File: src/rtl/tx_msg_table.sv
// tx_msg_table: endpoint message table in front of the TX packet FSM.
// Software programs per-slot start addresses, then writes a send mask; the
// table round-robin arbitrates pending slots, launches one trigger_send pulse
// per packet and retires the slot on tx_done.
// Optional feature macro: TX_MSG_TABLE_IRQ_EN (IRQ_MASK register + done_irq).

// Per-slot state: pending / in-flight flags plus the start-address register.
module tx_msg_slot (
  input  logic        clk,
  input  logic        n_rst,
  input  logic        set_pend,
  input  logic        grant,
  input  logic        retire,
  input  logic        addr_we,
  input  logic [31:0] wdata,
  output logic        pend,
  output logic        infl,
  output logic [31:0] start_addr
);
  // FREE -> PENDING -> IN_FLIGHT -> FREE; the parent only raises set_pend and
  // addr_we on a FREE slot, and grant only on a PENDING one.
  always_ff @(posedge clk) begin
    if (!n_rst) begin
      pend       <= 1'b0;
      infl       <= 1'b0;
      start_addr <= '0;
    end else begin
      if (set_pend) pend <= 1'b1;
      if (grant) begin
        pend <= 1'b0;
        infl <= 1'b1;
      end
      if (retire)  infl       <= 1'b0;
      if (addr_we) start_addr <= wdata;
    end
  end
endmodule

module tx_msg_table #(
  parameter int          NUM_MSGS      = 4,
  parameter logic [31:0] TX_SEND_ADDR  = 32'h1004,
  parameter logic [31:0] PKT_ADDR_BASE = 32'h1010
) (
  input  logic                     clk,
  input  logic                     n_rst,
  input  logic                     wen,
  input  logic                     ren,
  input  logic [31:0]              addr,
  input  logic [31:0]              wdata,
  output logic [31:0]              rdata,
  output logic                     request_stall,
  output logic [NUM_MSGS-1:0]      trigger_send,
  output logic [NUM_MSGS*32-1:0]   pkt_start_addr,
  input  logic                     tx_idle,
`ifdef TX_MSG_TABLE_IRQ_EN
  output logic                     done_irq,
`endif
  input  logic                     tx_done
);
  localparam int PW = (NUM_MSGS > 1) ? $clog2(NUM_MSGS) : 1;

  logic [NUM_MSGS-1:0]       pend, infl, busy, free, mask;
  logic [NUM_MSGS-1:0]       set_pend, slot_sel, slot_we, grant_oh, retire, w1c, done_q;
  logic [NUM_MSGS-1:0][31:0] slot_addr;
  logic                      send_wr, done_wr, grant_en, err_q, err_set, err_clr;
  logic [PW-1:0]             rr_ptr, rr_next;
  logic                      unused_ren;

  assign unused_ren    = ren;        // reads are side-effect free
  assign request_stall = 1'b0;

  assign send_wr  = wen && (addr == TX_SEND_ADDR);
  assign done_wr  = wen && (addr == TX_SEND_ADDR + 32'd4);
  assign mask     = wdata[NUM_MSGS-1:0];
  assign busy     = pend | infl;
  assign free     = ~busy;
  // A slot retiring this cycle still counts as busy, so a same-cycle send to it is rejected.
  assign set_pend = send_wr ? (mask & free) : '0;
  assign slot_we  = wen ? (slot_sel & free) : '0;
  assign err_set  = (send_wr && |(mask & busy)) || (wen && |(slot_sel & busy));
  assign err_clr  = send_wr && wdata[31];
  assign w1c      = done_wr ? mask : '0;
  assign retire   = tx_done ? infl : '0;
  // Requiring nothing in flight also blocks a grant in the tx_done cycle.
  assign grant_en = tx_idle && !(|infl) && (|pend);

  assign trigger_send   = grant_oh;
  assign pkt_start_addr = slot_addr;

  for (genvar i = 0; i < NUM_MSGS; i++) begin : g_slot
    assign slot_sel[i] = (addr == PKT_ADDR_BASE + 32'(4 * i));
    tx_msg_slot u_slot (
      .clk        (clk),
      .n_rst      (n_rst),
      .set_pend   (set_pend[i]),
      .grant      (grant_oh[i]),
      .retire     (retire[i]),
      .addr_we    (slot_we[i]),
      .wdata      (wdata),
      .pend       (pend[i]),
      .infl       (infl[i]),
      .start_addr (slot_addr[i])
    );
  end

  // Round-robin pick: first pending slot at or above rr_ptr, wrapping.
  always_comb begin
    logic found;
    grant_oh = '0;
    rr_next  = rr_ptr;
    found    = 1'b0;
    for (int k = 0; k < NUM_MSGS; k++) begin
      int idx;
      idx = int'(rr_ptr) + k;
      if (idx >= NUM_MSGS) idx = idx - NUM_MSGS;
      if (!found && grant_en && pend[idx]) begin
        found         = 1'b1;
        grant_oh[idx] = 1'b1;
        rr_next       = (idx == NUM_MSGS - 1) ? '0 : PW'(idx + 1);
      end
    end
  end

  // Shared state: rr pointer, sticky done mask (set beats W1C), sticky err.
  always_ff @(posedge clk) begin
    if (!n_rst) begin
      rr_ptr <= '0;
      done_q <= '0;
      err_q  <= 1'b0;
    end else begin
      if (|grant_oh) rr_ptr <= rr_next;
      done_q <= (done_q & ~w1c) | retire;
      err_q  <= (err_q & ~err_clr) | err_set;
    end
  end

`ifdef TX_MSG_TABLE_IRQ_EN
  logic [31:0] irq_mask;
  // IRQ mask register and registered completion interrupt.
  always_ff @(posedge clk) begin
    if (!n_rst) begin
      irq_mask <= '0;
      done_irq <= 1'b0;
    end else begin
      if (wen && (addr == TX_SEND_ADDR + 32'd8)) irq_mask <= wdata;
      done_irq <= |(done_q & irq_mask[NUM_MSGS-1:0]);
    end
  end
`endif

  // Combinational read mux; unmapped addresses return 0.
  always_comb begin
    rdata = '0;
    if (addr == TX_SEND_ADDR) begin
      rdata[NUM_MSGS-1:0]          = busy;
      rdata[2*NUM_MSGS-1:NUM_MSGS] = infl;
      rdata[31]                    = err_q;
    end else if (addr == TX_SEND_ADDR + 32'd4) begin
      rdata[NUM_MSGS-1:0] = done_q;
`ifdef TX_MSG_TABLE_IRQ_EN
    end else if (addr == TX_SEND_ADDR + 32'd8) begin
      rdata = irq_mask;
`endif
    end else begin
      for (int i = 0; i < NUM_MSGS; i++)
        if (slot_sel[i]) rdata = slot_addr[i];
    end
  end
endmodule
File: config.mk
export PLATFORM = ihp-sg13g2
export DESIGN_NAME = tx_msg_table
export DESIGN_NICKNAME = d
export VERILOG_FILES = /design/src/rtl/tx_msg_table.sv
export SDC_FILE = /design/constraint.sdc
export NUM_CORES = 1
export LEC_CHECK = 0
export ABC_AREA = 1
export BUFFER_PORTS_ARGS = -buffer_cell sg13g2_buf_2
export CAP_MARGIN = 15
export CORE_UTILIZATION = 50
export DETAILED_ROUTE_END_ITERATION = 10
export PLACE_DENSITY_LB_ADDON = 0.05
export SYNTH_ARGS = -nofsm -noshare
export SYNTH_HDL_FRONTEND = slang
export SYNTH_SLANG_ARGS = --single-unit
export TNS_END_PERCENT = 100
File: constraint.sdc
create_clock -name clk -period 1.4 [get_ports clk]
set_input_delay 0.07 -clock clk [delete_from_list [all_inputs] [get_ports clk]]
set_output_delay 0.07 -clock clk [all_outputs]
set_load 0.1 [all_outputs]
==> impl_results.md, run 1 <==
- Run status: complete, but fails checks
- Violations in the final reports: fanout limit, setup timing
- Detail Placement HPWL: 28900 microns
- Final slew viol count: 0
- Starting density of the core: 51.8%
- TritonCTS clock tree: done
- Residual DRC count: 0
- Synthesized instance count: 870
- Final non-filler cell total: 1431
- Post-synthesis cell area: approximately 0.013 sq mm
- DRT antenna net count: 0
- Kind of critical path: reg -> out
- Via count of the first global-routing pass: 7918
- Final critical-path setup slack: -0.343 ns
- Buffers and inverters on the worst path: 5
- Setup repair after global routing missed its margin: true
- Number of distinct standard cells referenced by the synthesized netlist: 26
- Final antenna diode count: 0
- Synth Register Bits: 143
- Antenna violations before repair: 0
- Stages on the worst setup path: 14
- Congestion Overflow GR: 0
- Sum of Metal4 wire segment lengths after detailed routing: 1310 microns
- Fin Clk Skew: 0.00470 ns
- Total of max-cap violations: 0
- Number of CTS-inserted buffers: 49
- CORE AREA: between 0.02 and 0.03 sq mm
- Type of element launching the critical path: register
- Data required time of the critical path: 1.33 ns
- Fraction of layout instances using a drive strength above 1: approximately 34%
- Number of tap cells inserted: 0
- Metal2 WL: 20600 microns
- DR vias/cell: 5.51
- Depth of the worst hold-timing path: 6
- Share of the yosys chip area belonging to registers: 52.2%
- Global-route wire length before repair: about 57000 microns
- Global placement routability congestion: 0.582
- Highest-delay cell along the critical path: nand3_1
- Highest fanout seen on the critical path: 5
- Cell row count: between 40 and 50
- Layout area overhead: 63.4%
- Number of hold-slack violations in the final timing report: 0
- Highest cell delay on the worst timing path: 0.21 ns
- Yosys warning count: 1
- Detailed-route wire length per cell: between 20 and 30 microns
- Global-route total usage across every layer: 12.7%
- Worst-path cell chain: buf_1 -> nand2_1 -> inv_2 -> nand2_1 -> nand2_1 -> nor2_2 -> nand3_1 -> nor2_2 -> nand2_2 -> nand2_2 -> inv_2 -> nand2_2 -> buf_8 -> buf_16
- Logic depth of the worst register-to-register path: 13
- Period utilization: 124%
- Insertion delay of the later-clocked pin in the worst-skew pair: between 0.3 and 0.4 ns
- Ports: 235
- Routed wl Metal3: 16900 microns
- Type of destination of the critical path: primary output
- CTS Root Buffer Type: buf_8
- Leakage power: 501 nW
- Detailed-routing iteration count for the pre-antenna-repair pass: 5
- Peak clock frequency supported by timing: approximately 570 MHz
- Clk slew on worst S/H paths: 0.03 ns
- Number of I/O port buffers: ~230
- Final hold slack: around 0.11 ns
- Transition time of the tightest slew-check pin: 0.267 ns
- Final setup fails: 10
- Placed instance count: 1306
- Maximum number of pins on one net before global-route repair: 17
- Avg Synthesized Cell Area: 15.4 sq um
- Die extent in y: 199 microns
- Number of DRC violations after detailed-routing iteration 0: 461
- Vias: 7888
- Die outline width: 199 microns
- Number of nets in the finished design: 1488
- Path type of the worst min-delay path: in -> reg
- Power density over cell area: 492 mW/mm^2
- Number of clock sinks: ~140
- Family with the most delay on the worst path: simple AND/OR/NAND/NOR gates
- CTS max path bufs: 3
- Number of max-fanout violations in the final report: 1
- Die Outline Area: a little under 0.04 sq mm
- Peak VDD IR: 9.15 mV
- Arrival time of the worst setup path: between 1.5 and 2 ns
- Final min period: roughly 1.7 ns
- Routed wire length: a little under 40000 microns
- CTS H-tree depth: 5
- Max transition margin: 89.4%
==> routing by layer <==
| layer | track usage (%) | part of all wire, % | up-vias |
|---|---|---|---|
| Metal4 | 0 | 3.4 | 0 |
| Metal3 | 19.9 | 44 | 234 |
| Metal1 | - | - | 4035 |
| Metal2 | 32.2 | 53 | 3619 |
| Metal5 | 0 | 0 | - |
==> timing repair <==
action | 4_1_cts | 5_1_grt
endpoints found under the setup margin | 38 | 104
pin swaps | 32 | 33
endpoints found under the hold margin | 133 | 0
gates resized for setup | 43 | 59
setup buffers | 21 | 12
hold buffers | 34 | 0
==> power breakdown <==
group          internal [mW]   switching, mW
clock                   3.42            1.52
sequential              5.53  0.000000000724
combinational          0.131           0.195
==> logic make-up after synthesis <==
| kind of cell | share of synthesized area [%] |
|---|---|
| simple gates | 22.6 |
| other cells | 0.108 |
| buf+inv | 7.37 |
| flops | 52.2 |
| compound gates | 17.8 |
==> tightest hold or removal path, stage by stage <==
cell	delay [ns]
buf_2	0.09
nand4_1	0.06
nand2_1	0.05
nand2_1	0.04
nor2_1	0.03
nor2b_1	0.06
==> Yosys cell counts <==
master	n	share of area, %
nor2b_1	5	0.34
nor2_2	29	2.4
buf_1	34	1.8
nor2_1	84	4.5
nand2_1	113	6.1
a21o_1	1	0.095
tiehi	1	0.054
nand3b_1	1	0.095
nand2b_1	3	0.20
o21ai_1	97	6.6
inv_2	3	0.16
buf_2	21	1.4
buf_4	4	0.43
nor3_1	15	1.0
nor4_1	1	0.081
nor3_2	32	3.9
nand4_1	6	0.49
inv_1	65	2.6
a22oi_1	47	3.8
nand3_1	46	3.1
dfrbpq_1	143	52
tielo	1	0.054
buf_8	5	0.88
and2_1	4	0.27
a21oi_1	108	7.3
nand2_2	1	0.081
==> final cells by class <==
type                            instances  area (sq um)
Clock buffer                           49          1500
Clock inverter                         15          81.6
Fill cell                             893          3980
Inverter                               68           405
Multi-Input combinational cell        593          5630
Sequential cell                       143          7010
Tie cell                              144          1050
Timing Repair Buffer                  419          6260
==> worst paths after layout <==
kind | to | startpoint | slack, ns
worst max-delay path | trigger_send[1] | rr_ptr[0] | -0.34
worst min-delay path | err_q | wen | 0.11
worst max register to register | g_slot[0].u_slot.infl | rr_ptr[0] | -0.11
worst min register to register | done_q[2] | done_q[2] | 0.30
==> state kept, by name, indices dropped and copies added, names as in the netlist <==
name and count:
g_slot.u_slot.infl 4, err_q 1, rr_ptr 2, g_slot.u_slot.pend 4, done_q 4, g_slot.u_slot.start_addr 128
==> cell usage in the layout, fill, tap and decap left out, drive strengths merged <==
cell         instances
a21o                 1
a21oi              108
a22oi               47
and2                 4
buf                434
dfrbpq             143
dlygate4sd3         34
inv                 83
nand2              114
nand2b               3
nand3               46
nand3b               1
nand4                6
nor2               113
nor2b                5
nor3                47
nor4                 1
o21ai               97
tiehi              143
tielo                1
==> per-stage QoR <==
stage | worst slack (ns) | cell area, sq um | util, % | total power [mW] | setup TNS [ns]
floorplan | 0.00854 | 14500 | - | 5.70 | 0
global placement | -0.0954 | 19000 | 73.3 | 5.81 | -3.70
detailed placement | -0.116 | 19000 | 73.3 | 5.82 | -7.21
CTS | -0.259 | 21500 | 82.9 | 10.8 | -0.990
global route | -0.468 | 21900 | 84.6 | 11.0 | -3.94
finish | -0.343 | 21900 | 84.6 | 10.8 | -1.73
Power figures use the tool's default switching activity.
==> inputs of run 2 (changes only) <==
- ABC_CLOCK_PERIOD_IN_PS: unset -> 2100
- CORE_UTILIZATION: 50 -> 40
- clock period: 1.4 -> 2.1 ns (I/O delays scaled with it)
==> run 2 against run 1 <==
Against the previous run:
- the run ends with fanout limit unresolved
- design area is 12% lower
- utilization is 27 points lower
- sequential cell count stayed put
- sequential share of layout area is 4.4 points higher
- register-to-register slack better by 0.23 ns
- via count is 5.0% lower
- combinational power is 38% lower
- die area is 20% higher
- worst hold slack worse by 0.047 ns
- critical path type is now reg -> reg
==> impl_results.md, run 2 (synthesized netlist as in run 1, its figures left out) <==
- Kind of critical path: reg -> reg
- Maximum number of pins on one net before global-route repair: 17
- Peak VDD IR: 7.76 mV
- Number of nets in the finished design: 1443
- Detailed-route wire length per cell: 26.2 microns
- Starting density of the core: 40.5%
- Run status: complete, but fails checks
- Residual DRC count: 0
- Count of filler cells inserted in the layout: 1881
- DR vias/cell: 5.40
- CORE AREA: between 0.03 and 0.04 sq mm
- Post-place setup slack: 0.153 ns
- Detailed-routing iteration count for the pre-antenna-repair pass: 5
- Violations in the final reports: fanout limit
- Layout Cell Area excl Fill: 0.0193 sq mm
- Most frequent cells in the layout: 241 x buf_2, 143 x dfrbpq_1, 143 x tiehi
- Number of clock sinks: 143
- Final critical-path setup slack: 0.123 ns
- Global-route wire length before repair: roughly 55000 microns
- Highest cell delay on the worst timing path: 0.22 ns
- Number of CTS-inserted buffers: 49
- Die outline width: 218 microns
- Launch point of the critical path: rr_ptr[1]
- Detail Placement HPWL: 28700 microns
- Cell mode on critical path: buf_1
- Peak clock frequency supported by timing: 506 MHz
- Total power: 7.16 mW
- Max transition margin: between 80 and 90%
- CTS Root Buffer Type: buf_8
- Final antenna diode count: 0
- Data required time of the critical path: 2.35 ns
- Metal2 WL: 18200 microns
- Arrival time of the worst setup path: 2.22 ns
- Insertion delay of the later-clocked pin in the worst-skew pair: ~0.37 ns
- Power density over cell area: 371 mW/mm^2
- Fin Clk Skew: 0.00526 ns
- CTS H-tree depth: 5
- Startpoint of the worst-slack reg-to-reg timing path: rr_ptr[1]
- Fin Setup TNS: 0 ns
- Register name with the most flops: g_slot.u_slot.start_addr
- DR top layer: Metal5
- Transition time of the tightest slew-check pin: 0.415 ns
- Antenna violations before repair: 0
- Total of max-cap violations: 0
- Type of destination of the critical path: register
- Number of hold-slack violations in the final timing report: 0
- Placed standard-cell area: 0.0170 sq mm
- Die Outline Area: around 0.048 sq mm
- Number of tap cells inserted: 0
- Die extent in y: ~220 microns
- Util after Layout: 58.1%
- Highest-delay cell along the critical path: dfrbpq_1
- TritonCTS clock tree: done
- Number of I/O port buffers: 232
- Sum of Metal4 wire segment lengths after detailed routing: 1130 microns
- Final setup fails: 0
- Path type of the worst min-delay path: in -> reg
- Layout area overhead: 43.6%
- Type of element launching the critical path: register
- Number of DRC violations after detailed-routing iteration 0: approximately 320
- Ports: 235
- Number of max-fanout violations in the final report: 1
- Fraction of layout instances using a drive strength above 1: between 20% and 30%
- Global placement routability congestion: 0.559
- Largest register FFs: 128
- CTS max path bufs: 3
- Cell row count: 48
- Startpoint of the most critical hold path: n_rst
- Highest fanout seen on the critical path: 6
- Via count of the first global-routing pass: 7678
- Most common cell after layout, fill and taps aside: buf_2
- Flop-to-flop setup slack: 0.12 ns
- Routed wire length: 36300 microns
- Leakage power: a little under 1000 nW
- Vias: 7491
- Final min period: between 1.5 and 2 ns
- DRT antenna net count: 0
- Clk slew on worst S/H paths: 0.03 ns
- Worst-path cell chain: buf_1 -> nor2_1 -> nand2_1 -> o21ai_1 -> nor2_1 -> nand3_1 -> buf_4 -> buf_1 -> buf_1 -> buf_1 -> buf_1 -> buf_1 -> buf_1 -> buf_1 -> buf_1 -> buf_1 -> buf_1 -> a21o_1 -> nand3_1 -> nand2_1 -> nor2_1
- Routed wl Metal3: 17000 microns
- Final slew viol count: 0
- Period utilization: 94.2%
- Global-route total usage across every layer: 10.1%
- Congestion Overflow GR: 0
-- run 2: worst max-delay path: cells and delay by family, from the launching register on --
kind	cells	cell delay, ns
buffers and inverters	12	0.92
DFF	1	0.22
and+or+nand+nor	7	0.54
AOI/OAI and AO/OA	2	0.18
-- run 2: path summary, 6_finish.rpt --
| check | endpoint | cells past startpoint |
|---|---|---|
| hold reg to reg | done_q[0] | 2 |
| setup reg to reg | rr_ptr[1] | 21 |
| setup / recovery | rr_ptr[1] | 21 |
| hold / removal | done_q[0] | 3 |
-- run 2: what timing repair did --
item / 4_1_cts / 5_1_grt
resized for setup: 0 / 6
endpoints found under the hold margin: 126 / 0
setup endpoints to repair: 0 / 4
setup buffers: 0 / 11
hold buffers: 33 / 0
-- run 2: routing by layer --
layer,vias up,GRT usage [%]
Metal2,3404,24.2
Metal5,-,0
Metal4,2,0
Metal3,151,16.8
Metal1,3934,-
-- run 2: stage by stage --
| stage | hold slack [ns] | cells |
|---|---|---|
| 2_1_floorplan | 0.218 | 1012 |
| 3_3_place_gp | 0.294 | 1278 |
| 3_5_place_dp | 0.297 | 1278 |
| 4_1_cts | 0.0538 | 1375 |
| 5_1_grt | 0.0732 | 1386 |
| 6_report | 0.0617 | 1386 |
-- run 2: power breakdown --
part | total, mW | switching, mW | internal [mW]
Combinational | 0.202 | 0.121 | 0.0806
Sequential | 3.69 | 0.000000000481 | 3.69
Clock | 3.27 | 0.993 | 2.28
Total | 7.16 | 1.11 | 6.05
-- run 2: final cells by class --
| type | instances | area [sq um] | share of cell area, % |
|---|---|---|---|
| clock buffers | 49 | 1500 | 7.80 |
| clock inverters | 15 | 81.6 | 0.423 |
| tie cells | 144 | 1050 | 5.42 |
| inverters | 68 | 376 | 1.95 |
| multi-input cells | 593 | 5420 | 28.1 |
| repair buffers | 374 | 3850 | 20.0 |
| flip-flops and latches | 143 | 7010 | 36.3 |
==> inputs of run 3 (changes only) <==
- CORE_UTILIZATION: 40 -> 34
- SLEW_MARGIN: unset -> 10
==> run 3 against run 2 <==
Against the previous run:
- the run still ends with fanout limit unresolved
- setup slack improved by 0.13 ns
- critical path depth shrank 8
- via count fell by 2.3%
- design area rose by 1.4%
- first-iteration DRC count fell by 0.62%
- sequential power is essentially flat
- critical path type is now reg -> out
- largest cell class unchanged
==> impl_results.md, run 3 (synthesized netlist as in run 1, its figures left out) <==
- Most frequent cells in the layout: 227 x buf_2, 143 x dfrbpq_1, 143 x tiehi
- Path type of the worst min-delay path: in -> reg
- Register name with the most flops: g_slot.u_slot.start_addr
- Final non-filler cell total: around 1400
- Residual DRC count: 0
- Total of max-cap violations: 0
- Die outline width: 234 microns
- Number of DRC violations after detailed-routing iteration 0: 319
- Antenna violations before repair: 0
- CORE AREA: roughly 0.04 sq mm
- Die Outline Area: 0.0546 sq mm
- CTS Root Buffer Type: buf_8
- Final antenna diode count: 0
- Congestion Overflow GR: 0
- Highest fanout seen on the critical path: 6
- Relative contribution of combinational cells to total power: about 2.8%
- Setup repair after global routing missed its margin: false
- Clk slew on worst S/H paths: 0.03 ns
- Detailed-routing iteration count for the pre-antenna-repair pass: 4
- Net load switching power: 1.15 mW
- Violations in the final reports: fanout limit
- Run status: complete, but fails checks
- Number of tap cells inserted: 0
- Fin Clk Skew: 0.00602 ns
- Arrival time of the worst setup path: 1.74 ns
- Kind of critical path: reg -> out
- Number of I/O port buffers: 232
- Final min period: between 1.5 and 2 ns
- Global-route wire length before repair: about 56000 microns
- Global placement routability congestion: 0.556
- DRT antenna net count: 0
- TritonCTS clock tree: done
- Transition time of the tightest slew-check pin: 0.356 ns
- Number of CTS-inserted buffers: 49
- Total power: 7.20 mW
- Period utilization: ~88%
- Layout area overhead: 45.7%
- Data required time of the critical path: 2.00 ns
- Power density over cell area: 368 mW/mm^2
- Detailed-route wire length per cell: 27.2 microns
- Util after Layout: approximately 50%
- Type of element launching the critical path: register
- Vias: about 7300
- Fin Setup TNS: 0 ns
- Placed instance count: 1279
- Insertion delay of the later-clocked pin in the worst-skew pair: between 0.3 and 0.4 ns
- Ports: 235
- Most common cell after layout, fill and taps aside: buf_2
- CTS H-tree depth: 5
- Largest register FFs: ~130
- Switch share: between 10% and 20%
- Number of clock sinks: 143
- Number of max-fanout violations in the final report: 1
- Routed wire length: 37500 microns
- DR vias/cell: 5.31
- Cell row count: 52
- CTS max path bufs: 3
- Fraction of layout instances using a drive strength above 1: 26.8%
- Peak clock frequency supported by timing: approximately 540 MHz
- Global-route total usage across every layer: 9.05%
- Sequential fraction of design power: 51.2%
- Detail Placement HPWL: 29700 microns
- Maximum number of pins on one net before global-route repair: 17
- Max transition margin: 85.8%
- Number of hold-slack violations in the final timing report: 0
- Die extent in y: 234 microns
- Via count of the first global-routing pass: between 7000 and 8000
- Final slew viol count: 0
- Proportion of power drawn by the clock network: 46.0%
- Peak VDD IR: 6.55 mV
- Final setup fails: 0
- Type of destination of the critical path: primary output
- Internal cell power: 6.05 mW
- Number of nets in the finished design: 1436
- Leakage power: 1330 nW
- Starting density of the core: 34.4%
==> run 3: timing repair <==
item | in CTS | in global routing
setup endpoints to repair | 0 | 4
gates resized for setup | 0 | 9
endpoints found under the hold margin | 126 | 0
setup buffers | 0 | 3
hold buffers | 33 | 0
==> run 3: routing by layer <==
layer | share of wire, % | routed length (microns) | GRT usage (%)
Metal2 | 51 | 19100 | 21.5
Metal5 | 0 | 0 | 0
Metal4 | 2.1 | 787 | 0.0399
Metal3 | 47 | 17600 | 15.3
==> run 3: path summary, 6_finish.rpt <==
| path | start | slack (ns) | end | cells after the start |
|---|---|---|---|---|
| hold / removal | n_rst | 0.09 | g_slot[1].u_slot.start_addr[10] | 4 |
| setup reg to reg | g_slot[3].u_slot.infl | 0.47 | g_slot[3].u_slot.start_addr[15] | 10 |
| setup / recovery | rr_ptr[1] | 0.25 | trigger_send[1] | 13 |
| hold reg to reg | done_q[1] | 0.30 | done_q[1] | 2 |
==> run 3: critical path, cell delays in order (launching register included) <==
cell	delay [ns]
dfrbpq_1	0.23
buf_1	0.14
nor2_1	0.10
nand2_1	0.05
o21ai_1	0.05
nor2_1	0.12
nand3_1	0.11
buf_4	0.10
nor2_2	0.10
nand2_1	0.07
nand2_1	0.04
inv_1	0.03
nand2_1	0.09
buf_8	0.14
==> run 3: per-stage QoR <==
stage	instance area (sq um)	setup slack, ns	hold WS [ns]
floorplan	14500	0.657	0.218
global placement	17400	0.264	0.294
global route	19600	0.0368	0.0879
detailed placement	17400	0.136	0.298
CTS	19500	0.0178	0.0685
finish	19600	0.253	0.0895
==> run 3: cell type report <==
type | count | area [sq um]
Timing Repair Buffer | 367 | 4120
Sequential cell | 143 | 7010
Fill cell | 2361 | 19400
Multi-Input combinational cell | 593 | 5430
Inverter | 68 | 376
Clock inverter | 15 | 81.6
Tie cell | 144 | 1050
Clock buffer | 49 | 1500
==> run 3: power by group through the flow <==
stage          clock network, mW  registers (mW)  logic, mW
5_1_grt                     3.52            3.69      0.223
3_3_place_gp                   0            3.72      0.160
3_5_place_dp                   0            3.72      0.159
4_1_cts                     3.36            3.69      0.198
6_report                    3.31            3.69      0.200
2_1_floorplan                  0            3.72     0.0801
